**src/rtl/pulse_shaper.sv**
```systemverilog
// Retriggerable pulse shaper: each trig rising edge requests one fixed-width
// pulse; requests arriving while busy are queued in a saturating counter.
module pulse_shaper #(
    parameter int HIGH_LEN = 8,
    parameter int LOW_LEN  = 8,
    parameter int PEND_W   = 4
) (
    input  logic              clk,
    input  logic              rst_n,
    input  logic              trig,
    input  logic              enable,
    input  logic              clr_ovf,
    output logic              out,
    output logic              busy,
    output logic [PEND_W-1:0] pending,
    output logic              ovf
);

    localparam int MAX_LEN = (HIGH_LEN > LOW_LEN) ? HIGH_LEN : LOW_LEN;
    localparam int CNT_W   = (MAX_LEN > 1) ? $clog2(MAX_LEN) : 1;
    localparam logic [CNT_W-1:0]  HIGH_LAST = CNT_W'(HIGH_LEN - 1);
    localparam logic [CNT_W-1:0]  LOW_LAST  = CNT_W'(LOW_LEN - 1);
    localparam logic [PEND_W-1:0] PEND_MAX  = '1;

    typedef enum logic [1:0] {
        IDLE,
        HIGH,
        GAP
    } state_t;

    state_t           state;
    logic [CNT_W-1:0] cnt;
    logic             trig_d;
    logic             armed;
    logic             req;
    logic             eligible;
    logic             start;
    logic             drop;

    // armed masks the first edge after reset so a trig already high is not a request
    always_comb begin
        req      = trig & ~trig_d & armed;
        eligible = (state == IDLE) || ((state == GAP) && (cnt == LOW_LAST));
        start    = eligible & enable & (req | (pending != '0));
        drop     = req & ~start & (pending == PEND_MAX);
    end

    always_ff @(posedge clk or negedge rst_n) begin
        if (!rst_n) begin
            state   <= IDLE;
            cnt     <= '0;
            trig_d  <= 1'b0;
            armed   <= 1'b0;
            out     <= 1'b0;
            busy    <= 1'b0;
            pending <= '0;
            ovf     <= 1'b0;
        end else begin
            trig_d <= trig;
            armed  <= 1'b1;

            // a request in the start cycle is consumed by that start
            if (start && !req)
                pending <= pending - 1'b1;
            else if (!start && req && (pending != PEND_MAX))
                pending <= pending + 1'b1;

            if (drop)
                ovf <= 1'b1;
            else if (clr_ovf)
                ovf <= 1'b0;

            case (state)
                IDLE: begin
                    if (start) begin
                        state <= HIGH;
                        cnt   <= '0;
                        out   <= 1'b1;
                        busy  <= 1'b1;
                    end
                end
                HIGH: begin
                    if (cnt == HIGH_LAST) begin
                        state <= GAP;
                        cnt   <= '0;
                        out   <= 1'b0;
                    end else begin
                        cnt <= cnt + 1'b1;
                    end
                end
                GAP: begin
                    if (start) begin
                        state <= HIGH;
                        cnt   <= '0;
                        out   <= 1'b1;
                    end else if (cnt == LOW_LAST) begin
                        state <= IDLE;
                        cnt   <= '0;
                        busy  <= 1'b0;
                    end else begin
                        cnt <= cnt + 1'b1;
                    end
                end
                default: begin
                    state <= IDLE;
                    cnt   <= '0;
                    out   <= 1'b0;
                    busy  <= 1'b0;
                end
            endcase
        end
    end

endmodule
```
**config.mk**
```make
export PLATFORM = asap7
export DESIGN_NAME = pulse_shaper
export DESIGN_NICKNAME = d
export VERILOG_FILES = /design/src/rtl/pulse_shaper.sv
export SDC_FILE = /design/constraint.sdc
export NUM_CORES = 1
export LEC_CHECK = 0
export ABC_AREA = 1
export BUFFER_PORTS_ARGS = -buffer_cell BUFx4_ASAP7_75t_R
export CAP_MARGIN = 20
export CELL_PAD_IN_SITES_DETAIL_PLACEMENT = 0
export CELL_PAD_IN_SITES_GLOBAL_PLACEMENT = 1
export CORE_MARGIN = 2
export CORE_UTILIZATION = 45
export CORNER = WC
export CTS_CLUSTER_SIZE = 10
export DETAILED_ROUTE_END_ITERATION = 7
export PLACE_DENSITY = 0.79
export SYNTH_ARGS = -nofsm -noshare
export SYNTH_HDL_FRONTEND = slang
export SYNTH_SLANG_ARGS = --single-unit
```
**constraint.sdc**
```tcl
# times in ps, capacitances in fF
create_clock -name clk -period 520 [get_ports clk]
set_input_delay 52 -clock clk [delete_from_list [all_inputs] [get_ports clk]]
set_output_delay 52 -clock clk [all_outputs]
set_load 5 [all_outputs]
```
# Word level (Yosys, flattened, before mapping)
# Index checks and enable logic that the tools add are counted.
# Widths: inputs -> output; s select.
# word_totals
register_bits	14
input_bits	5
output_inout_bits	7
# classes
addsub	3
eq_ne	11
mux	18
bitwise	10
reduce_logical	15
# ops
operator	n
$mux 3	3
$pmux 3 s3	1
$mux 2	4
$mux 4	2
$and 1x1->1	6
$ne 2x2->1 const B	3
$pmux 2 s3	1
$mux 1	5
$add 4x1->4 const B	1
$eq 4x4->1 const B	1
$logic_and 1x1->1	4
$ne 2x1->1 const B	2
$ne 4x4->1 const B	1
$reduce_and 4->1	1
$reduce_bool 2->1	2
$reduce_bool 4->1	1
$sub 4x1->4 const B	1
$add 3x1->3 const B	1
$eq 3x3->1 const B	1
$ne 3x2->1 const B	1
$not 1->1	3
$pmux 1 s3	1
$reduce_and 3->1	1
$eq 2x1->1 const B	1
other kinds (8)	9

# Logic depth before layout (Yosys ltp)
# Gate-level depths: netlist (run 1).
# depth
ltp_word	10
ltp_mapped	13
depth_no_buf	13

# Worst setup path after synthesis (run 1)
# No wires, ideal clock.
# synth_path
path_kind	register to register
start	reg pending[2]
end	reg pending[2]
arrival_ps	465.5
t_required_ps	483.6
slack_ps	18.1
path_stages_with_launch	14
n_path_buf	0
synth_period_minus_slack_ps	501.9
cell_sequence	DFFASRHQNx1 > NAND2x2 > NOR2x2 > NAND2x2 > INVx2 > NOR2x2 > NAND2x2 > INVx1 > FAx1 > INVx1 > OAI21x1 > INVx1 > OAI21x1 > NAND2x1
# synth_between
elab_chain_len	7
elab_cells_between_ends	13
# synth_rtl
element	line	source
start: declaration	15	output logic [PEND_W-1:0] pending,
start signal: assignment	64	pending <= pending - 1'b1;
start signal: assignment	66	pending <= pending + 1'b1;
$reduce_bool 4->1	44	start = eligible & enable & (req | (pending != '0));
$or 1x1->1	44	
$and 1x1->1	44	
$logic_not 1->1	65	else if (!start && req && (pending != PEND_MAX))
$logic_and 1x1->1 (2 in a row)	65	
$reduce_bool 2->1 (no line)	-	
# Several ways; a longest one is shown, not always the timed one. The select of a mux whose other input is x is not followed.
# A chain may end at the register's enable or synchronous reset.

# Worst setup path in the final report (run 1)
# layout_path
start	reg pending[3]
end	reg pending[2]
# Same word-level chain as after synthesis.

==> results of run 1 <==
## what timing repair did
action	CTS	global route
hold endpoints to repair	15	1
resized for setup	0	0
hold buffers	2	1
## cell usage in the layout, fill, tap and decap left out, types with 5 or more instances in the layout
| cell type | instances |
|---|---|
| AOI21x1 | 5 |
| BUFx2 | 11 |
| BUFx4 | 11 |
| DFFASRHQNx1 | 14 |
| INVx1 | 15 |
| NAND2x1 | 9 |
| NAND2x2 | 6 |
| OAI21x1 | 11 |
| TIEHIx1 | 15 |
## through the flow
step,instances,hold slack [ps]
3_5_place_dp,168,64.2
5_1_grt,174,11.8
3_3_place_gp,168,63.8
6_report,174,13.0
2_1_floorplan,114,23.8
4_1_cts,173,0.0669
## where the power goes
part	leakage, nW	switching [mW]	internal, mW	total, mW
Combinational	126	0.0669	0.0463	0.113
Clock	2.83	0.00768	0.00465	0.0123
Sequential	32.5	0.00999	0.0377	0.0478
## cell families after synthesis
family | count (synthesis)
AND/OR/NAND/NOR | 32
buffers and inverters | 25
AO/OA/AOI/OAI | 24
flip-flops | 14
XOR/XNOR | 3
adder cells (fa/ha/maj) | 1
other | 1
## routing by layer
metal,share of wire,global-route usage,vias up
M7,0,0,-
M6,0,0,0
M5,0.036,0.0132,0
M4,0.077,0.0144,10
M3,0.50,0.0635,37
M2,0.38,0.0686,510
M1,-,-,356
## area by class of cell
class | count | area share
Multi-Input combinational cell | 60 | 0.417
Tie cell | 15 | 0.0373
Sequential cell | 14 | 0.302
Clock buffer | 3 | 0.0124
Timing Repair Buffer | 19 | 0.0971
Tap cell | 40 | 0.0664
Inverter | 23 | 0.0680
## state kept, by name (all words and copies together), names as in the netlist
name     flops
armed        1
busy         1
cnt          3
out          1
ovf          1
pending      4
state        2
trig_d       1
## path summary, 6_finish.rpt
path	start	end	slack (ps)	depth (start not counted)
max in group asynchronous	rst_n	armed	483	2
setup reg to reg	pending[3]	pending[2]	31	13
hold / removal	rst_n	busy	13	2
hold reg to reg	ovf	ovf	82	1
min in group clk	clr_ovf	ovf	25	3
setup / recovery	pending[3]	pending[2]	31	13
## critical path, delay by kind of cell, from the launching register on
kind | cells | cell delay, ps
and+or+nand+nor | 6 | 150
DFF | 1 | 121
buffers and inverters | 4 | 106
AOI/OAI and AO/OA | 2 | 46
adders and majority gates | 1 | 41
==> run summary, run 1 <==
The stage delay of the slowest cell on the critical path came out at approximately 120 ps. The synthesized design contains 14 register bits. The final routed wire length divided by cell count came out at 1.28 um. The buffer cell driving the clock tree root is BUFx2. The clock period minus worst slack is 489 ps.

The number of setup violations in the final report came out at 0. The pin count of the biggest net entering global routing is 15. INVx1 is the most common cell in the netlist. The number of buffers inserted to repair setup after CTS came out at 0. The starting utilization of the core area came out at 0.474.

The share of the synthesized area in compound gates (AO/OA/AOI/OAI) came to 0.194. The clock transition at the register clock pins on the worst setup and hold paths after CTS came out at around 39 ps. After synthesis, the mean cell area works out to 0.141 um2.

The reported leakage power is 161 nW. CTS built an H-tree with a depth of 1. The number of buffers inserted during clock tree synthesis is 3. Detailed routing inserted a total of 913 vias. In the global route stage, overall resource usage came out at 0.0326. By area, the combinational part of the netlist is dominated by simple AND/OR/NAND/NOR gates. The setup path with the least slack is of type flop to flop. The via count of the first global-routing pass came to 878.

Fill cells in the final layout number 170. Clock tree synthesis found a total of 14 sinks. The wire length of the first global-routing pass is approximately 380 um. The number of ports placed on the die boundary is 12. After synthesis, the cell types taking the most area are DFFASRHQNx1 38%, OAI21x1 9.1%, NAND2x2 6.2%, NAND2x1 5.6%, INVx1 4.7%. For this run, the number of Yosys warnings is 1. For this run, the register share of the synthesized area comes to 0.377.

The most instantiated flip-flop cell in the synthesis netlist is DFFASRHQNx1. Setup slack closes at 30.9 ps. The final worst-path cycle share is 0.941. Of the total synthesized cell area, the portion taken by XOR and XNOR cells is 0.0352. The sum of routed wire segments on M2 is 84 um. The port buffer count came out at 11. In this run the worst path has a maximum fanout of 4.

The sequential cells in the finished layout cover a total of approximately 5.3 um2. Static timing analysis puts the maximum clock frequency at slightly above 2000 MHz. For the worst setup path, the data arrival time is 527 ps.

The cell accounting for the most synthesized area is DFFASRHQNx1. The detailed-route wire length is 222 um. The flow ran to the end, and the final reports show no timing, DRC or antenna violations.

Among the stages of the critical path, the cell type that occurs most often is INVx1. Counting instances in the post-synthesis netlist gives the leading cell types as 15 x INVx1, 14 x DFFASRHQNx1, 11 x OAI21x1. The sum of M4 wire segment lengths after detailed routing is 17 um. The width of the die is 9.59 um.

The area of the multi-input gates is 7.32 um2. The max-cap violation count came out at 0. The clock tree from TritonCTS is built. Traced cell by cell, the critical path runs through NAND2x1 -> NOR2x2 -> NAND2x2 -> INVx2 -> NOR2x2 -> NAND2x2 -> INVx1 -> FAx1 -> INVx1 -> OAI21x1 -> INVx1 -> OAI21x1 -> NAND2x1.

The die covers 92.0 um2. The hold violation count in the final report is 0. The fraction of synthesized cell area taken by the top area cell type came out at 0.377.

The netlist uses 31 different library cells. The amount of wire on M3 after detailed routing is 111 um. The post-detailed-route DRC marker count came out at 0. The congestion estimate from routability-driven global placement came to 0.489. The number of buffers on the longest clock path came out at 2. The number of iterations in the first detailed-routing pass came out at 2.

The total standard cell area after synthesis is roughly 14 um2. The floorplan row count is 20. The via density per instance came out at 5.25. The count of nets after finishing came out at 142. The maximum VDD drop came out at 3.97 mV. Among all stages on the critical path, the largest delay is contributed by DFFASRHQNx1. Power spread over the standard cell area amounts to 9870 nW/um2. The fraction of final layout cells sized beyond drive strength 1 is 0.358.

The transition time at the pin with the least slew margin is 92.4 ps. The final core utilization came out at 0.591. The kind of start point of the critical path is a flop. Measured against its own limit, the worst slew margin works out to 0.711. The final max-slew violation count is 0. The total global routing overflow is 0.

The floorplan step set the die height to 9.59 um. The worst-skew pair later-pin latency is roughly 60 ps. The post-synthesis share of cell area spent on and, or, nand and nor gates came out at 0.276.

The post-route cell area came out at 17.6 um2. Power comes to 0.173 mW. In this run the cell area measured after placement is 17.1 um2. The area share of fa/ha/maj cells after synthesis is 0.0145.

The final clock skew is 5.01 ps. For the worst setup path, the data required time is 558 ps. The number of nets with antenna violations after routing is 0. The floorplan step defined a core boundary enclosing 29.7 um2. The first-iteration detailed-routing DRC count is 13. The post-synthesis async set-or-reset flop share is 1.00. Setup repair after global routing left no endpoint under its margin. The number of antenna diodes is 0. The area growth from synthesis to layout is 24.7%. The sum of negative setup slack came out at 0 ps.

The tightest min-delay check is of the input port to async pin type. Before CTS, the worst setup slack after placement is 27.4 ps. The worst setup path is captured at a flop. The post-synthesis instance total came out at 100. Once detailed placement completed, the half-perimeter wirelength came to 186 um.
No activity file was read; power rests on OpenSTA's default activity.
==> inputs of run 2 (changes only) <==
--- a/config.mk
+++ b/config.mk
@@ -5,7 +5,6 @@
 export SDC_FILE = /design/constraint.sdc
 export NUM_CORES = 1
 export LEC_CHECK = 0
-export ABC_AREA = 1
 export BUFFER_PORTS_ARGS = -buffer_cell BUFx4_ASAP7_75t_R
 export CAP_MARGIN = 20
 export CELL_PAD_IN_SITES_DETAIL_PLACEMENT = 0
@@ -15,7 +14,8 @@
 export CORNER = WC
 export CTS_CLUSTER_SIZE = 10
 export DETAILED_ROUTE_END_ITERATION = 7
-export PLACE_DENSITY = 0.79
+export PLACE_DENSITY = 0.8
+export SKIP_LAST_GASP = 1
 export SYNTH_ARGS = -nofsm -noshare
 export SYNTH_HDL_FRONTEND = slang
 export SYNTH_SLANG_ARGS = --single-unit
==> run 2 against run 1 <==
- routed wire length down 15%
- global-route usage down 0.34 points
- maximum frequency up 5.7%
- flip-flop and latch count unchanged
- non-clock buffer count unchanged
==> run summary, run 2 <==
The wire length of the first global-routing pass is 329 um (-14%). The sum of negative setup slack was 0 ps (unchanged). The first-iteration detailed-routing DRC count came out at 15 (+2). The clock period minus worst slack was 463 ps (-26.3 ps). The total global routing overflow came out at 0 (unchanged).

The flow ran to the end, and the final reports show no timing, DRC or antenna violations. The setup slack of the worst register-to-register path came out at 57 ps (+26 ps). The largest individual stage delay along the critical path comes from the cell DFFASRHQNx1. Setup repair after global routing left no endpoint under its margin. The cell accounting for the most synthesized area is DFFASRHQNx1. The worst setup path is of the flop to flop kind.

The number of different library cells in the post-synthesis netlist is 31 (unchanged). The total standard cell area after synthesis came out at 11.8 um2 (-16%). The number of buffers inserted during clock tree synthesis came to 3 (unchanged). The signal on the critical path passes through OR3x2 -> AO21x2 -> NOR3x2 -> FAx1 -> INVx1 -> AND4x2 -> AO21x1 -> XNOR2x2.

pending holds more flip-flops than any other register. The post-synthesis async set-or-reset flop share is 1.00 (unchanged). The power density of the placed cells was 9020 nW/um2 (-8.6%).

The maximum VDD drop came out at 3.49 mV (-12%). The flip-flop count of the largest register after layout is 4 (unchanged). The number of buffers on the longest clock path came out at 2 (unchanged). The final worst-path cycle share is 0.890 (-0.0505). The clock transition at the register clock pins on the worst setup and hold paths after CTS came out at 41 ps (+2 ps).

The core box area was 24.4 um2 (-18%). The via count of the first global-routing pass came out at 763 (-13%). The final core utilization came out at 0.623 (+0.0324). The number of antenna diodes came out at 0 (unchanged). Among all cell types in the netlist, the one instantiated most often is DFFASRHQNx1. The count of nets after finishing was 121 (-15%).

Yosys attributes the largest share of cell area to DFFASRHQNx1 45%, AO21x1 5.9%, AND3x1 4.4%, INVx1 4.4%, NOR2x1 3.7%. The register cell area after layout is 5.31 um2 (unchanged). The transition time at the pin with the least slew margin is 89.6 ps (-2.73 ps). The mean instance size in the synthesized netlist is 0.146 um2 (+3.6%). The via density per instance came out at 5.43 (+3.4%). The hold violation count in the final report came out at 0 (unchanged). The kind of start point of the critical path is a flop. The number of buffers inserted to repair setup after CTS is 0 (unchanged). The maximum fanout along the worst path came out at 6 (+2). The area of the multi-input gates came to 5.57 um2 (-24%).

The path class of the tightest hold or removal check is input port to async pin. The non-filler instance count after layout is 150 (-14%). The number of placed cells counting well taps is 143 (-15%). The path depth of the worst reg2reg path came out at 8 (-5).

The post-CTS resize count is 0 (unchanged). The reported leakage power is 141 nW (-13%). The worst setup path is captured at a flop. The fraction of final layout cells sized beyond drive strength 1 came out at 0.298 (-0.0600). The pin count of the biggest net entering global routing is 15 (unchanged).

The placer congestion estimate is 0.507 (+3.7%). The number of ports placed on the die boundary came out at 12 (unchanged). The library cells used most frequently in the layout, excluding fill and tap cells, are 15 x TIEHIx1, 14 x DFFASRHQNx1, 12 x INVx1, 11 x BUFx2, 11 x BUFx4. The commonest cells after synthesis are 14 x DFFASRHQNx1, 12 x INVx1, 8 x AO21x1. The number of nets with antenna violations after routing came out at 0 (unchanged). The critical path data arrival time came out at 500 ps (-28 ps). The overall die area came to 83.3 um2 (-9.5%). The worst-skew pair later-pin latency came to 63 ps (about the same).

The warning count from the yosys run is 1 (unchanged). The worst slew margin relative to its limit was 0.720 (+0.00854). The starting utilization of the core area is 0.484 (+0.0109). The quantity of hold-fixing buffers added after cts came out at 3 (+1). The number of vias in the routed layout came out at 814 (-11%).

The stage delay of the slowest cell on the critical path came out at 98 ps (-23 ps). The global routing usage summed across all routing layers is 0.0292 (-0.00341). The startpoint identified for the worst register-to-register timing path is cnt[0]. The post-detailed-route DRC marker count was 0 (unchanged). The final routed wire length divided by cell count is 1.26 um (-1.2%). The maximum level of the CTS H-tree is 1 (unchanged). The worst slack after detailed placement is 62.0 ps (+34.7 ps). The final clock skew came out at 5.53 ps (+0.523 ps).

The number of sinks on the clock net is 14 (unchanged). The critical path required time is 557 ps (about the same). The port buffer count came out at 11 (unchanged).

The max-cap violation count is 0 (unchanged). In the final layout, the registers with the most flip-flops are pending x4, cnt x3, state x2. The final max-slew violation count came to 0 (unchanged).

The fmax was 2160 MHz (+5.7%). The most frequent standard cell in the layout excluding fill and tap cells is TIEHIx1. The number of setup violations in the final report is 0 (unchanged). The area growth from synthesis to layout is 28.6%. The fraction of synthesized cell area taken by the top area cell type is 0.449 (+0.0720).

In the synthesized netlist the dominant register cell turns out to be DFFASRHQNx1. The cell sitting at the root of the clock tree is a BUFx2. The endpoint identified for the worst register-to-register timing path is pending[2]. The HPWL reported at the end of detailed placement came out at 150 um (-20%). The sequential area share after synthesis came out at 0.449 (+0.0720). The post-synthesis instance total came out at 81 (-19%). The floorplan row count came out at 18 (-10%).

The setup slack after layout was 57.1 ps (+26.3 ps). The total of fill cells in the finished design came out at 138 (-19%). The width of the die is 9.13 um (-4.9%). The clock tree from TritonCTS is built. The detailed-route wire length is 189 um (-15%).

The die outline height is 9.13 um (-4.9%). The number of iterations in the first detailed-routing pass is 2 (unchanged). The smallest hold slack came to 9.09 ps (-3.95 ps). The number of flip-flops and latches in the synthesized netlist is 14 (unchanged).
run 2: worst max path at each step:
stage                       endpoint   start
after detailed placement  pending[2]  cnt[2]
after global placement    pending[2]  cnt[0]
after floorplan           pending[2]  cnt[1]
final                     pending[2]  cnt[0]
after CTS                 pending[2]  cnt[0]
after global routing      pending[2]  cnt[2]
run 2: power by group:
| part | total, mW | leakage, nW | switching, mW | internal (mW) |
|---|---|---|---|---|
| combinational | 0.0758 | 101 | 0.0406 | 0.0351 |
| sequential | 0.0436 | 33.7 | 0.00743 | 0.0361 |
| clock | 0.0177 | 6.13 | 0.00807 | 0.00965 |
run 2: cell families (layout without fill, tap and decap cells):
group / count (synthesis) / count (layout) / synth area share
AO/OA/AOI/OAI: 17 / 17 / 0.158
adder cells (fa/ha/maj): 1 / 1 / 0.0173
buffers and inverters: 16 / 35 / 0.0764
AND/OR/NAND/NOR: 29 / 29 / 0.254
XOR/XNOR: 3 / 3 / 0.0419
other: 1 / 15 / 0.00370
flip-flops: 14 / 14 / 0.449
run 2: final cells by class:
type | instances | area share
tie | 15 | 0.0431
multi-input combinational | 50 | 0.366
timing repair buffer | 19 | 0.112
clock buffer | 4 | 0.0259
sequential | 14 | 0.349
tap | 36 | 0.0690
inverter | 12 | 0.0345
run 2: stage by stage:
step | area (um2) | total power, mW
global route | 15.2 | 0.143
finish | 15.2 | 0.137
CTS | 15.2 | 0.138
floorplan | 12.4 | 0.107
detailed placement | 14.6 | 0.120
global placement | 14.6 | 0.120
run 2: per-layer routing:
metal / up-vias / global-route usage / routed length [um]
M1: 320 / - / -
M2: 449 / 0.0667 / 81
M3: 35 / 0.0558 / 93
M4: 10 / 0.0109 / 11
M5: 0 / 0.00860 / 3
M6: 0 / 0 / 0
M7: - / 0 / 0
run 2: critical path, delay by kind of cell (launching register included):
kind,cells,cell delay (ps)
compound gates,2,88
flops,1,98
simple gates,3,155
xor+xnor,1,34
buf+inv,1,21
fa+ha+maj,1,40
==> inputs of run 3 (changes only) <==
--- a/config.mk
+++ b/config.mk
@@ -10,11 +10,11 @@
 export CELL_PAD_IN_SITES_DETAIL_PLACEMENT = 0
 export CELL_PAD_IN_SITES_GLOBAL_PLACEMENT = 1
 export CORE_MARGIN = 2
-export CORE_UTILIZATION = 45
+export CORE_UTILIZATION = 41
 export CORNER = WC
 export CTS_CLUSTER_SIZE = 10
 export DETAILED_ROUTE_END_ITERATION = 7
-export PLACE_DENSITY = 0.8
+export PLACE_DENSITY = 0.77
 export SKIP_LAST_GASP = 1
 export SYNTH_ARGS = -nofsm -noshare
 export SYNTH_HDL_FRONTEND = slang
==> constraint.sdc (replaced) <==
# times in ps, capacitances in fF
create_clock -name clk -period 419 [get_ports clk]
set_input_delay 83.8 -clock clk [delete_from_list [all_inputs] [get_ports clk]]
set_output_delay 83.8 -clock clk [all_outputs]
set_load 5 [all_outputs]
==> run 3 against run 2 <==
- the run now ends with setup timing unresolved
- clock skew down 1.1 ps
- combinational power increased by 40%
- highest routed layer unchanged
- first-iteration DRC count unchanged
- critical path type unchanged
- hold slack better by 9.3 ps
- cell count increased by 6.0%
- maximum frequency increased by 9.7%
- register-to-register slack lost 60 ps
- worst setup slack worse by 60 ps
==> run summary, run 3 (synthesis gave the netlist of run 2 again) <==
The setup slack after layout is -2.93 ps (-60.1 ps). The register containing the most flip-flops in the final layout is pending. The wire length of the first global-routing pass came out at 356 um (+8.2%). The placer congestion estimate was 0.493 (-2.9%).

The post-CTS resize count is 0 (unchanged). The number of sinks on the clock net is 14 (unchanged). The internal power of the cells came to 0.106 mW (+31%). The clock power share was 0.123 (-0.006).

The number of iterations in the first detailed-routing pass is 3 (+1). The clock period minus worst slack was 422 ps (-40.9 ps). The final max-slew violation count came out at 0 (unchanged). The library cells used most frequently in the layout, excluding fill and tap cells, are 18 x BUFx2, 15 x TIEHIx1, 14 x DFFASRHQNx1, 12 x INVx1, 11 x BUFx4. The core box area came out at 27.1 um2 (+11%). In the final layout, the registers with the most flip-flops are pending x4, cnt x3, state x2. The smallest hold slack came to 18.4 ps (+9.29 ps). The worst-skew pair later-pin latency is 63 ps (about the same). The post-route cell area is 15.8 um2 (+3.7%). The power density of the placed cells is 11300 nW/um2 (+25%). Setup repair after global routing could not meet its margin everywhere.

The worst slack after detailed placement came to 1.93 ps (-60.1 ps). The number of antenna diodes was 0 (unchanged). By startpoint and endpoint, the worst setup path is classified as flop to flop. The maximum level of the CTS H-tree is 1 (unchanged). The switching power as a share of total power was 0.406 (-0.00318).

The floorplan row count was 19 (+1). The via density per instance came to 5.30 (-2.3%). The transition time at the pin with the least slew margin is 68.5 ps (-21.1 ps).

The final routed wire length divided by cell count is 1.36 um (+8.3%). The reported leakage power is 151 nW (+7.1%). The number of setup violations in the final report came out at 1 (+1). STA classifies the critical path startpoint as a flop. The run finished, with violations left. The pin count of the biggest net entering global routing is 15 (unchanged). The final worst-path cycle share is 1.01 (+0.117). The sum of negative setup slack is -2.93 ps (-2.93 ps). The critical path data arrival time came out at 458 ps (-42 ps). The maximum VDD drop is 4.66 mV (+34%). The critical path required time is 455 ps (-102 ps). The worst slew margin relative to its limit was 0.786 (+0.0660). Leaving out fill and tap cells, the most frequent cell in the layout is BUFx2. The total global routing overflow is 0 (unchanged). The class of the worst hold path is input port to async pin. The fmax is 2370 MHz (+9.7%). The final core utilization came out at 0.581 (-0.0420).

The logic gate share of total power was 0.596 (+0.043). The number of placed cells counting well taps is 154 (+7.7%). The max-cap violation count came out at 0 (unchanged). CTS placed an instance of BUFx2 at the clock tree root. The total of fill cells in the finished design came out at 166 (+20%). TritonCTS built the clock tree. The port buffer count came to 11 (unchanged). The worst setup path is captured at a flop.

The clock transition at the register clock pins on the worst setup and hold paths after CTS is 40 ps (about the same). The net switching component of the power is 0.0724 mW (+29%). The HPWL reported at the end of detailed placement came out at 180 um (+20%). The number of buffers on the longest clock path came to 2 (unchanged). The sequential share of power was 0.281 (-0.037). The flip-flop count of the largest register after layout is 4 (unchanged). The path depth of the worst reg2reg path is 8 (unchanged). The starting utilization of the core area is 0.436 (-0.0489). The overall die area is 87.8 um2 (+5.4%). The overall power consumption is 0.178 mW (+30%). The via count of the first global-routing pass came out at 824 (+8.0%). The total placed instance area came to 15.3 um2 (+4.9%). The non-filler instance count after layout is 159 (+6.0%). The hold violation count in the final report is 0 (unchanged). The global routing usage summed across all routing layers is 0.0319 (+0.00264). The width of the die came to 9.37 um (+2.7%). The post-detailed-route DRC marker count came out at 0 (unchanged).

The quantity of hold-fixing buffers added after cts was 0 (-3). The number of buffers inserted during clock tree synthesis is 3 (unchanged). The first-iteration detailed-routing DRC count came out at 15 (unchanged).

The source of the worst register-to-register timing path is cnt[2]. The detailed-route wire length is 217 um (+15%). The setup slack of the worst register-to-register path came out at -3 ps (-60 ps). The area growth from synthesis to layout came out at 33.4%. The number of vias in the routed layout is 843 (+3.6%). The number of nets with antenna violations after routing is 0 (unchanged). The final reports fail on setup timing.

The terminus of the critical flop-to-flop path is pending[2]. The fraction of final layout cells sized beyond drive strength 1 came out at 0.339 (+0.0406). The maximum fanout along the worst path is 2 (-4). The die outline height came to 9.37 um (+2.7%). The number of ports placed on the die boundary came out at 12 (unchanged). The count of nets after finishing was 128 (+5.8%). The final clock skew is 4.43 ps (-1.10 ps).
run 3: cell types whose count changed in the layout (fill, tap and decap cells not counted):
cell	previous run	this run
BUFx2	11	18
run 3: metal layers:
| metal | vias to the layer above | track usage | wire [um] |
|---|---|---|---|
| M1 | 335 | - | - |
| M2 | 459 | 0.0576 | 72 |
| M3 | 38 | 0.0675 | 115 |
| M4 | 11 | 0.0157 | 18 |
| M5 | 0 | 0.0140 | 10 |
| M6 | 0 | 0 | 0 |
| M7 | - | 0 | 0 |
run 3: worst max path at each step:
stage	endpoint	cells after the start	from
after floorplan	pending[2]	8	cnt[1]
after global placement	pending[2]	8	cnt[2]
after detailed placement	pending[2]	8	cnt[2]
after CTS	pending[2]	8	cnt[2]
after global routing	pending[2]	8	cnt[2]
final	pending[2]	8	cnt[2]
run 3: power groups by stage:
| stage | Clock, mW | Combinational [mW] | Sequential (mW) |
|---|---|---|---|
| floorplan | 0 | 0.0766 | 0.0560 |
| finish | 0.0220 | 0.106 | 0.0500 |
| global route | 0.0230 | 0.112 | 0.0509 |
| CTS | 0.0220 | 0.106 | 0.0502 |
| global placement | 0 | 0.104 | 0.0508 |
| detailed placement | 0 | 0.106 | 0.0511 |
run 3: area by class of cell:
cell class	instances	area, um2	area share
clock buffers	4	0.394	0.0250
inverters	12	0.525	0.0333
multi-input cells	50	5.57	0.353
flip-flops and latches	14	5.31	0.336
well taps	38	1.11	0.0702
tie cells	15	0.656	0.0416
repair buffers	26	2.22	0.140
run 3: repair_timing:
item | CTS | global route
cloned | 0 | 0
setup buffers | 0 | 1
pin swaps | 0 | 0
endpoints found under the setup margin | 1 | 1
run 3: worst max-delay path, cell delays in order, from the launching register on:
cell and delay, ps:
DFFASRHQNx1 102, OR3x2 61, AO21x2 46, NOR3x2 22, FAx1 33, INVx1 21, AND4x2 48, AO21x1 27
XNOR2x2 35
